==> src/rtl/npu_pkg.sv <==
// Shared NPU definitions: scratchpad geometry and host transfer engine encodings.
// The tile processor imports the same SRAM widths so both ends agree on the scratchpad shape.
package npu_pkg;
    localparam int SRAM_ADDR_W = 10;
    localparam int SRAM_DATA_W = 8;

    typedef enum logic [1:0] {
        OP_WRITE_A = 2'd0,
        OP_WRITE_B = 2'd1,
        OP_READ_C  = 2'd2,
        OP_RSVD    = 2'd3
    } xfer_op_t;

    typedef enum logic [1:0] {
        ST_IDLE  = 2'd0,
        ST_WRITE = 2'd1,
        ST_READ  = 2'd2,
        ST_DRAIN = 2'd3
    } xfer_state_t;
endpackage

==> src/rtl/npu_skid_fifo.sv <==
// Small valid/ready FIFO for the SRAM C read return path.
// The head entry stays stable until it is popped; a push and a pop in the same cycle leave the count unchanged.
module npu_skid_fifo #(
    parameter  int DATA_W = 8,
    parameter  int DEPTH  = 2,
    localparam int CNT_W  = $clog2(DEPTH + 1),
    localparam int PTR_W  = (DEPTH > 1) ? $clog2(DEPTH) : 1
) (
    input  logic              clk,
    input  logic              rst_n,
    input  logic              push_i,
    input  logic [DATA_W-1:0] data_i,
    input  logic              pop_i,
    output logic [DATA_W-1:0] data_o,
    output logic [CNT_W-1:0]  count_o,
    output logic              empty_o
);
    localparam logic [CNT_W-1:0] CNT_ONE  = {{(CNT_W-1){1'b0}}, 1'b1};
    localparam logic [CNT_W-1:0] CNT_FULL = CNT_W'(DEPTH);
    localparam logic [PTR_W-1:0] PTR_ONE  = {{(PTR_W-1){1'b0}}, 1'b1};

    logic [DATA_W-1:0] mem_q [DEPTH];
    logic [PTR_W-1:0]  wr_ptr_q, rd_ptr_q;
    logic [CNT_W-1:0]  cnt_q;
    logic              do_push, do_pop;

    assign do_pop  = pop_i && (cnt_q != '0);
    // A full FIFO still takes a push when the head leaves in the same cycle.
    assign do_push = push_i && ((cnt_q != CNT_FULL) || do_pop);

    assign data_o  = mem_q[rd_ptr_q];
    assign count_o = cnt_q;
    assign empty_o = (cnt_q == '0);

    always_ff @(posedge clk or negedge rst_n) begin
        if (!rst_n) begin
            for (int i = 0; i < DEPTH; i++) mem_q[i] <= '0;
            wr_ptr_q <= '0;
            rd_ptr_q <= '0;
            cnt_q    <= '0;
        end else begin
            if (do_push) begin
                mem_q[wr_ptr_q] <= data_i;
                wr_ptr_q        <= wr_ptr_q + PTR_ONE;
            end
            if (do_pop) rd_ptr_q <= rd_ptr_q + PTR_ONE;
            case ({do_push, do_pop})
                2'b10:   cnt_q <= cnt_q + CNT_ONE;
                2'b01:   cnt_q <= cnt_q - CNT_ONE;
                default: cnt_q <= cnt_q;
            endcase
        end
    end
endmodule

==> src/rtl/npu_host_xfer.sv <==
// Host-side transfer engine: streams bytes into SRAM A/B and returns SRAM C bytes on a
// backpressured outbound stream. It only drives the SRAM ports while the tile processor is idle.
module npu_host_xfer
    import npu_pkg::*;
#(
    parameter int ADDR_W     = SRAM_ADDR_W,
    parameter int DATA_W     = SRAM_DATA_W,
    parameter int OBUF_DEPTH = 2
) (
    input  logic              clk,
    input  logic              rst_n,
    input  logic              cmd_valid,
    output logic              cmd_ready,
    input  logic [1:0]        cmd_op,
    input  logic [ADDR_W-1:0] cmd_base,
    input  logic [ADDR_W-1:0] cmd_len_m1,
    input  logic              wr_valid,
    output logic              wr_ready,
    input  logic [DATA_W-1:0] wr_data,
    output logic              rd_valid,
    input  logic              rd_ready,
    output logic [DATA_W-1:0] rd_data,
    output logic              sram_A_we,
    output logic [ADDR_W-1:0] sram_A_addr,
    output logic [DATA_W-1:0] sram_A_din,
    output logic              sram_B_we,
    output logic [ADDR_W-1:0] sram_B_addr,
    output logic [DATA_W-1:0] sram_B_din,
    output logic [ADDR_W-1:0] sram_C_addr,
    input  logic [DATA_W-1:0] sram_C_dout,
    output logic              busy,
    output logic              xfer_done
);
    localparam int CNT_W = $clog2(OBUF_DEPTH + 1);
    localparam logic [ADDR_W-1:0] ADDR_ONE = {{(ADDR_W-1){1'b0}}, 1'b1};
    localparam logic [ADDR_W:0]   REM_ONE  = {{ADDR_W{1'b0}}, 1'b1};
    localparam logic [CNT_W-1:0]  CNT_ONE  = {{(CNT_W-1){1'b0}}, 1'b1};

    xfer_state_t       state_q;
    xfer_op_t          op_q;
    xfer_op_t          cmd_op_t;
    logic [ADDR_W-1:0] addr_q;
    logic [ADDR_W:0]   rem_q;      // one bit wider so a 1024-byte transfer fits
    logic              inflight_q;
    logic              done_q;

    logic              wr_beat, sel_a, sel_b;
    logic              rd_issue, credit_ok, fifo_pop, fifo_empty, drain_done;
    logic [CNT_W-1:0]  fifo_cnt;

    assign cmd_op_t  = xfer_op_t'(cmd_op);
    assign cmd_ready = (state_q == ST_IDLE);
    assign busy      = (state_q != ST_IDLE);
    assign xfer_done = done_q;

    assign wr_ready = (state_q == ST_WRITE);
    assign wr_beat  = wr_ready && wr_valid;
    assign sel_a    = wr_ready && (op_q == OP_WRITE_A);
    assign sel_b    = wr_ready && (op_q == OP_WRITE_B);

    assign sram_A_we   = sel_a && wr_valid;
    assign sram_A_addr = sel_a ? addr_q : '0;
    assign sram_A_din  = sel_a ? wr_data : '0;
    assign sram_B_we   = sel_b && wr_valid;
    assign sram_B_addr = sel_b ? addr_q : '0;
    assign sram_B_din  = sel_b ? wr_data : '0;

    // Credit counts the slot freed by this cycle's pop so one byte per cycle is sustained.
    assign fifo_pop   = rd_valid && rd_ready;
    assign credit_ok  = (int'(fifo_cnt) + int'(inflight_q) - int'(fifo_pop)) < OBUF_DEPTH;
    assign rd_issue   = (state_q == ST_READ) && (rem_q != '0) && credit_ok;
    assign sram_C_addr = rd_issue ? addr_q : '0;
    assign drain_done = !inflight_q && ((fifo_cnt == '0) || ((fifo_cnt == CNT_ONE) && fifo_pop));

    npu_skid_fifo #(
        .DATA_W (DATA_W),
        .DEPTH  (OBUF_DEPTH)
    ) u_obuf (
        .clk     (clk),
        .rst_n   (rst_n),
        .push_i  (inflight_q),
        .data_i  (sram_C_dout),
        .pop_i   (fifo_pop),
        .data_o  (rd_data),
        .count_o (fifo_cnt),
        .empty_o (fifo_empty)
    );
    assign rd_valid = !fifo_empty;

    always_ff @(posedge clk or negedge rst_n) begin
        if (!rst_n) begin
            state_q    <= ST_IDLE;
            op_q       <= OP_WRITE_A;
            addr_q     <= '0;
            rem_q      <= '0;
            inflight_q <= 1'b0;
            done_q     <= 1'b0;
        end else begin
            done_q     <= 1'b0;
            inflight_q <= rd_issue;
            case (state_q)
                ST_IDLE: begin
                    if (cmd_valid) begin
                        op_q   <= cmd_op_t;
                        addr_q <= cmd_base;
                        rem_q  <= {1'b0, cmd_len_m1} + REM_ONE;
                        case (cmd_op_t)
                            OP_WRITE_A, OP_WRITE_B: state_q <= ST_WRITE;
                            OP_READ_C:              state_q <= ST_READ;
                            default:                done_q  <= 1'b1;
                        endcase
                    end
                end
                ST_WRITE: begin
                    if (wr_beat) begin
                        addr_q <= addr_q + ADDR_ONE;
                        rem_q  <= rem_q - REM_ONE;
                        if (rem_q == REM_ONE) begin
                            state_q <= ST_IDLE;
                            done_q  <= 1'b1;
                        end
                    end
                end
                ST_READ: begin
                    if (rd_issue) begin
                        addr_q <= addr_q + ADDR_ONE;
                        rem_q  <= rem_q - REM_ONE;
                        if (rem_q == REM_ONE) state_q <= ST_DRAIN;
                    end
                end
                ST_DRAIN: begin
                    if (drain_done) begin
                        state_q <= ST_IDLE;
                        done_q  <= 1'b1;
                    end
                end
                default: state_q <= ST_IDLE;
            endcase
        end
    end
endmodule

==> config.mk <==
export PLATFORM = ihp-sg13g2
export DESIGN_NAME = npu_host_xfer
export DESIGN_NICKNAME = d
export VERILOG_FILES = /design/src/rtl/npu_pkg.sv /design/src/rtl/npu_skid_fifo.sv /design/src/rtl/npu_host_xfer.sv
export SDC_FILE = /design/constraint.sdc
export NUM_CORES = 1
export LEC_CHECK = 0
export ABC_AREA = 1
export BUFFER_PORTS_ARGS = -buffer_cell sg13g2_buf_2
export CELL_PAD_IN_SITES_DETAIL_PLACEMENT = 1
export CELL_PAD_IN_SITES_GLOBAL_PLACEMENT = 2
export CORE_MARGIN = 18
export CORE_UTILIZATION = 25
export CTS_CLUSTER_DIAMETER = 120
export DETAILED_ROUTE_END_ITERATION = 6
export HOLD_SLACK_MARGIN = 0.02
export PLACE_DENSITY = 0.81
export SYNTH_ARGS = -nofsm -noshare
export SYNTH_HDL_FRONTEND = slang
export SYNTH_HIERARCHICAL = 1
export SYNTH_SLANG_ARGS = --single-unit
==> constraint.sdc <==
create_clock -name clk -period 1.07 [get_ports clk]
set_input_delay 0.214 -clock clk [delete_from_list [all_inputs] [get_ports clk]]
set_output_delay 0.214 -clock clk [all_outputs]
set_load 0.02 [all_outputs]
==> results.ini, run 1 <==
[cells_and_area]
num-fill-cells = 1642
fin_cells = 669
drive_gt1_frac = 0.4200
final_core_util = 0.4055
diodes = 0
syn_to_final_growth_pct = 57.50
nets = 708

[sta]
finalHoldViolCount = 0
timing.fmax_ghz = 0.7407
rsz0062_at_grt = true
maxSlewViolCount = 0
fin_setup_tns_ps = -14870
tightestPinTransition_ps = 233.1
setup_viol = 89
finalCritPeriodShare = 1.262
period_minus_slack_ps = 1350
relSlewSlack = 0.9071
fin_skew_ps = 6.192
setup_ws_ps = -280.2
drv_fanout = 0

[pwr]
p_per_area_mw_per_mm2 = 1288
p_leak_uw = 0.8288
ir_worst_vdd_v = 0.01475
power_uw = 11600

[route]
vias = 3547
wire_per_inst_um = 25.55
drtIter0Drc = 156
drt_first_pass_iters = 4
drc = 0
ant_nets = 0
routed_wl_um = 17090
viasPerCell = 5.302

[logic_synthesis]
synth-xor-area-share = 0.02791
ys_top_cells_by_count = nand2_1, nor2_1, inv_1
synthFlopType = dfrbpq_1
yosysSeqAreaShare = 0.4025
synth_cells = 439
syn_nets = 482
ys_types = 31
yosys-top-cells-area = dfrbpq_1, nand2_1, nor2_1, inv_1, o21ai_1
yosysTopAreaCellShare = 0.4025
synth_comb_area_leader = simple AND/OR/NAND/NOR gates
synth.avg_cell_area_um2 = 13.03
yosys.area_share.simple = 0.3540
synth-compound-area-share = 0.09735
synth_top_cell_by_area = dfrbpq_1
synth.area.mux_share = 0.02537
synth_area_mm2 = 0.005721
yosysWarnings = 4
ys_ff_latch = 47

[clocking]
cts.clk_slew.worst_paths_ps = 30
cts_tree = built
cts-root-buf = buf_8
cts_buffer_depth = 2
insertion_delay_ps = 180
htreeDepth = 3
cts_made_buffers = 9
cts.sinks = 47
hold_buffers = 0

[die]
die_y_um = 187.3
start_util = 0.2575
tap_cells = 0
core_area_mm2 = 0.02222
die_area_mm2 = 0.03507
die_x_um = 187.3
design.portCount = 104
placementRows = 39

[outcome]
status = finished, violations left
failed_checks = negative setup slack

[min_path]
hold_class = in -> reg

[global_routing]
grt_usage = 0.06331
grt_pass1_wl_um = 25970
overflow = 0
grt_pass1_vias = 3848
antenna_found_initial = 0
grt_max_degree = 9

[critical_path]
cp-start-kind = flip-flop
end_kind = output pin
path_max_fanout = 8
arrival_ps = 1140
cp.required_ps = 860
path_class = reg -> out

[placed_design]
place.gp.congestion = 0.5635
portBuffers = 103
dp_cells = 635
dp_hpwl_um = 13090

[job]
max_cap_violations = 0

-- cell families (layout without fill, tap and decap cells) --
family / after synthesis / in the layout
DFF: 47 / 47
and+or+nand+nor: 248 / 248
AOI/OAI and AO/OA: 55 / 55
xor gates and xnor gates: 11 / 11
buffers and inverters: 70 / 300
muxes: 8 / 8
-- per-layer routing --
metal	track usage	wire [um]
Metal2	0.1719	10110
Metal5	0	0
Metal4	0	232
Metal3	0.09098	6744
-- power breakdown --
part	switching (uW)	internal [uW]
Clock	496	675
Sequential	325	3530
Combinational	3290	3290
-- what timing repair did --
item                       CTS  global route
pin swaps                   11            19
gates resized for setup     57            69
setup endpoints to repair   89           102
setup buffers               20             3
-- critical path, stage by stage (launching register included) --
cell and delay, ps:
dfrbpq_2 200, nor2_2 50, inv_2 50, nand2_2 50
a21oi_2 70, nor2b_1 50, nor2_2 70, nand2_2 70
buf_8 90, buf_16 80, nor2_2 90, buf_8 100
-- state kept, by name, summed over array words and instances (netlist names), 2 cells and up --
name,flops
u_obuf/mem_q,16
rem_q,11
addr_q,10
op_q,2
state_q,2
u_obuf/count_o,2
-- through the flow --
| step | hold slack, ps | cell area (um^2) | setup slack [ps] |
|---|---|---|---|
| global placement | 268.9 | 7570 | -145.8 |
| global route | 206.8 | 9010 | -387.0 |
| finish | 226.0 | 9010 | -280.2 |
| detailed placement | 271.5 | 7570 | -215.7 |
| CTS | 208.1 | 8402 | -246.7 |
| floorplan | 264.9 | 5899 | -82.24 |
-- path summary, 6_finish.rpt --
kind                                                from                      endpoint  slack [ps]  depth (start not counted)
min in group asynchronous                          rst_n          inflight_q$_DFF_PN0_         300                          1
max in group asynchronous                          rst_n  u_obuf/mem_q[15]$_DFFE_PN0P_         460                          2
min reg2reg                 u_obuf/mem_q[13]$_DFFE_PN0P_  u_obuf/mem_q[13]$_DFFE_PN0P_         290                          2
max reg2reg                u_obuf/count_o[0]$_DFFE_PN0P_          rem_q[8]$_DFFE_PN0P_        -250                         15
min                                            cmd_op[1]           op_q[1]$_DFFE_PN0P_         230                          3
max                        u_obuf/count_o[0]$_DFFE_PN0P_                sram_C_addr[7]        -280                         11
-- final cells by class --
class                      instances  area, um^2  share of cell area
clock inverter                     1       5.443           0.0006041
sequential                        47        2312              0.2565
clock buffer                      14       248.6             0.02759
multi-input combinational        322        3193              0.3544
inverter                          50       284.9             0.03162
timing repair buffer             235        2967              0.3292
-- cell usage in the layout (no fill, tap or decap), drive strengths merged, types with 9 or more instances in the layout --
cell,Yosys,layout
nand3,19,19
xnor2,9,9
nor3,10,10
buf,20,249
o21ai,25,25
dfrbpq,47,47
inv,50,51
a21oi,26,26
nor2,91,91
nand4,19,19
nand2,90,90
No activity file was read; power rests on OpenSTA's default activity.
==> inputs of run 2 (changes only) <==
--- a/config.mk
+++ b/config.mk
@@ -10,11 +10,11 @@
 export CELL_PAD_IN_SITES_DETAIL_PLACEMENT = 1
 export CELL_PAD_IN_SITES_GLOBAL_PLACEMENT = 2
 export CORE_MARGIN = 18
-export CORE_UTILIZATION = 25
+export CORE_UTILIZATION = 29
 export CTS_CLUSTER_DIAMETER = 120
 export DETAILED_ROUTE_END_ITERATION = 6
 export HOLD_SLACK_MARGIN = 0.02
-export PLACE_DENSITY = 0.81
+export PLACE_DENSITY = 0.91
 export SYNTH_ARGS = -nofsm -noshare
 export SYNTH_HDL_FRONTEND = slang
 export SYNTH_HIERARCHICAL = 1
==> run 2 against run 1 <==
  * The flow still finishes with violations (negative setup slack)
  * Via count grew 9.9%
  * Worst hold slack improved by 8.0 ps
  * Clock power fell by 4%
  * Count of clock-buffer cells in the layout decreased by 3
  * Fmax decreased by 5.0%
  * Final cell count up 2.7%
  * Critical path depth rose by 2
  * Setup slack got worse by 71 ps
  * First-iteration DRC count is 17% higher
  * Power rose by 1.1%
  * Combinational power up 2%
  * Sequential share of layout area down 0.099 points
  * Critical endpoint is now addr_q[1]$_DFFE_PN0P_
==> results.ini, run 2 (synthesis results as in run 1) <==
[placed_design]
placed_area_mm2 = 0.007642  ; +0.96%
place.gp.congestion = 0.5776  ; +2.5%
portBuffers = 103  ; unchanged
dp_slack_ps = -209.0  ; +6.669 ps
dp_hpwl_um = 13420  ; +2.6%

[pwr]
p_per_area_mw_per_mm2 = 1295  ; +0.57%
ir_worst_vdd_v = 0.02005  ; +36%
power_uw = 11730  ; +1.1%
p_leak_uw = 0.6214  ; -25%

[critical_path]
arrival_ps = 1460  ; +320 ps
path_max_fanout = 8  ; unchanged
end_kind = flip-flop
cp.required_ps = 1110  ; +250 ps
timing.rr.start = u_obuf/count_o[0]$_DFFE_PN0P_
cpMaxStageDelayCell = dfrbpq_2
path_class = reg -> reg
reg2reg_depth = 13  ; -2
path_cells = nor2_2 -> inv_2 -> nand3_1 -> nand2_1 -> nand2_1 -> nor2_2 -> nand2_2 -> buf_1 -> nand2_2 -> nand3_1 -> buf_8 -> buf_16 -> o21ai_1
cp-start-kind = flip-flop
max_stage_delay_ps = 200  ; about the same
cp-startpoint = u_obuf/count_o[0]$_DFFE_PN0P_

[cells_and_area]
diodes = 0  ; unchanged
stdcell_area_mm2 = 0.009059  ; +0.54%
mostFrequentLayoutCell = buf_1
reg_top3 = u_obuf/mem_q (16), rem_q (11), addr_q (10)
syn_to_final_growth_pct = 58.36
top_register = u_obuf/mem_q
drive_gt1_frac = 0.4076  ; -0.01246
largest_register_ffs = 16  ; unchanged
nets = 729  ; +3.0%
final_core_util = 0.4750  ; +0.06946
final_cell_mix = buf_1, buf_2, nand2_1, nor2_2, buf_8

[sta]
maxSlewViolCount = 0  ; unchanged
fin_setup_tns_ps = -20120  ; -5249 ps
rsz0062_at_grt = true
setup_ws_ps = -350.8  ; -70.67 ps
finalCritPeriodShare = 1.328  ; +0.06604
finalHoldViolCount = 0  ; unchanged
fin_skew_ps = 7.812  ; +1.619 ps
period_minus_slack_ps = 1421  ; +70.67 ps
relSlewSlack = 0.9051  ; -0.001936
drv_fanout = 0  ; unchanged
timing.fmax_ghz = 0.7038  ; -5.0%
setup_viol = 92  ; +3.4%
tightestPinTransition_ps = 237.9  ; +4.856 ps

[min_path]
min_from = sram_C_dout[0]
hold_class = in -> reg
hold_depth = 3  ; unchanged

[clocking]
cts-root-buf = buf_8
cts.clk_slew.worst_paths_ps = 40  ; about the same
hold_buffers = 0  ; unchanged
insertion_delay_ps = 180  ; about the same
cts.sinks = 47  ; unchanged
cts_tree = built
cts_made_buffers = 9  ; unchanged
cts_buffer_depth = 2  ; unchanged
htreeDepth = 3  ; unchanged

[route]
drtIter0Drc = 183  ; +17%
wire_per_inst_um = 27.80  ; +8.8%
vias = 3897  ; +9.9%
ant_nets = 0  ; unchanged
drc = 0  ; unchanged
drt_first_pass_iters = 4  ; unchanged
viasPerCell = 5.672  ; +7.0%
metal2_length_um = 11740  ; +16%
dr_wl_metal3_um = 6887  ; +2.1%
routed_wl_um = 19100  ; +12%
wl_metal4_um = 459  ; +98%

[die]
die_x_um = 176.5  ; -5.8%
tap_cells = 0  ; unchanged
design.portCount = 104  ; unchanged
die_y_um = 176.5  ; -5.8%
start_util = 0.2999  ; +0.04247
die_area_mm2 = 0.03113  ; -11%
core_area_mm2 = 0.01907  ; -14%
placementRows = 36  ; -7.7%

[global_routing]
overflow = 0  ; unchanged
grt_usage = 0.07738  ; +0.01407
grt_max_degree = 9  ; unchanged
grt_pass1_wl_um = 27310  ; +5.2%
grt_pass1_vias = 3890  ; +1.1%
antenna_found_initial = 0  ; unchanged

[job]
max_cap_violations = 0  ; unchanged

[outcome]
status = finished, violations left
failed_checks = negative setup slack

## run 2: cell count changes in the layout (fill, tap and decap cells not counted), moves of 3 or more
cell and delta:
buf_1 +23, nand2_1 +6, nand2_2 -6, nor3_1 -3, nor3_2 +3
## run 2: through the flow
| stage | hold slack [ps] | std cells |
|---|---|---|
| after floorplan | 264.9 | 439 |
| after global placement | 267.4 | 638 |
| after detailed placement | 279.7 | 638 |
| after CTS | 221.1 | 677 |
| after global routing | 230.8 | 687 |
| final | 234.1 | 687 |
## run 2: power by group
part | internal, uW | switching (uW) | total, uW
sequential | 3540 | 354 | 3890
clock | 643 | 479 | 1120
combinational | 3230 | 3480 | 6720
total | 7410 | 4320 | 11700
## run 2: cell type report
cell class / instances / area, um^2
repair buffers: 256 / 3012
clock buffers: 11 / 226.8
flip-flops and latches: 47 / 2315
clock inverters: 1 / 5.443
inverters: 50 / 292.1
fillers: 1403 / 10010
multi-input cells: 322 / 3208
## run 2: final timing paths
path	to	slack [ps]
max in group asynchronous	u_obuf/count_o[0]$_DFFE_PN0P_	480
setup / recovery	addr_q[1]$_DFFE_PN0P_	-350
min in group asynchronous	addr_q[1]$_DFFE_PN0P_	270
hold reg to reg	u_obuf/mem_q[11]$_DFFE_PN0P_	290
hold / removal	u_obuf/mem_q[8]$_DFFE_PN0P_	230
setup reg to reg	addr_q[1]$_DFFE_PN0P_	-350
## run 2: metal layers
layer,vias up,part of all wire,global-route usage
Metal1,1942,-,-
Metal2,1863,0.61,0.2189
Metal3,90,0.36,0.1031
Metal4,2,0.024,0.001307
Metal5,-,0.00094,0
## run 2: worst max-delay path, delay by kind of cell, from the launching register on
kind / cells / cell delay (ps)
flip-flops: 1 / 200
buffers and inverters: 4 / 360
AO/OA/AOI/OAI: 1 / 100
AND/OR/NAND/NOR: 8 / 610
## run 2: repair_timing
action	in CTS	in global routing
setup buffers	28	11
gates resized for setup	86	37
pin swaps	25	11
endpoints found under the setup margin	93	96
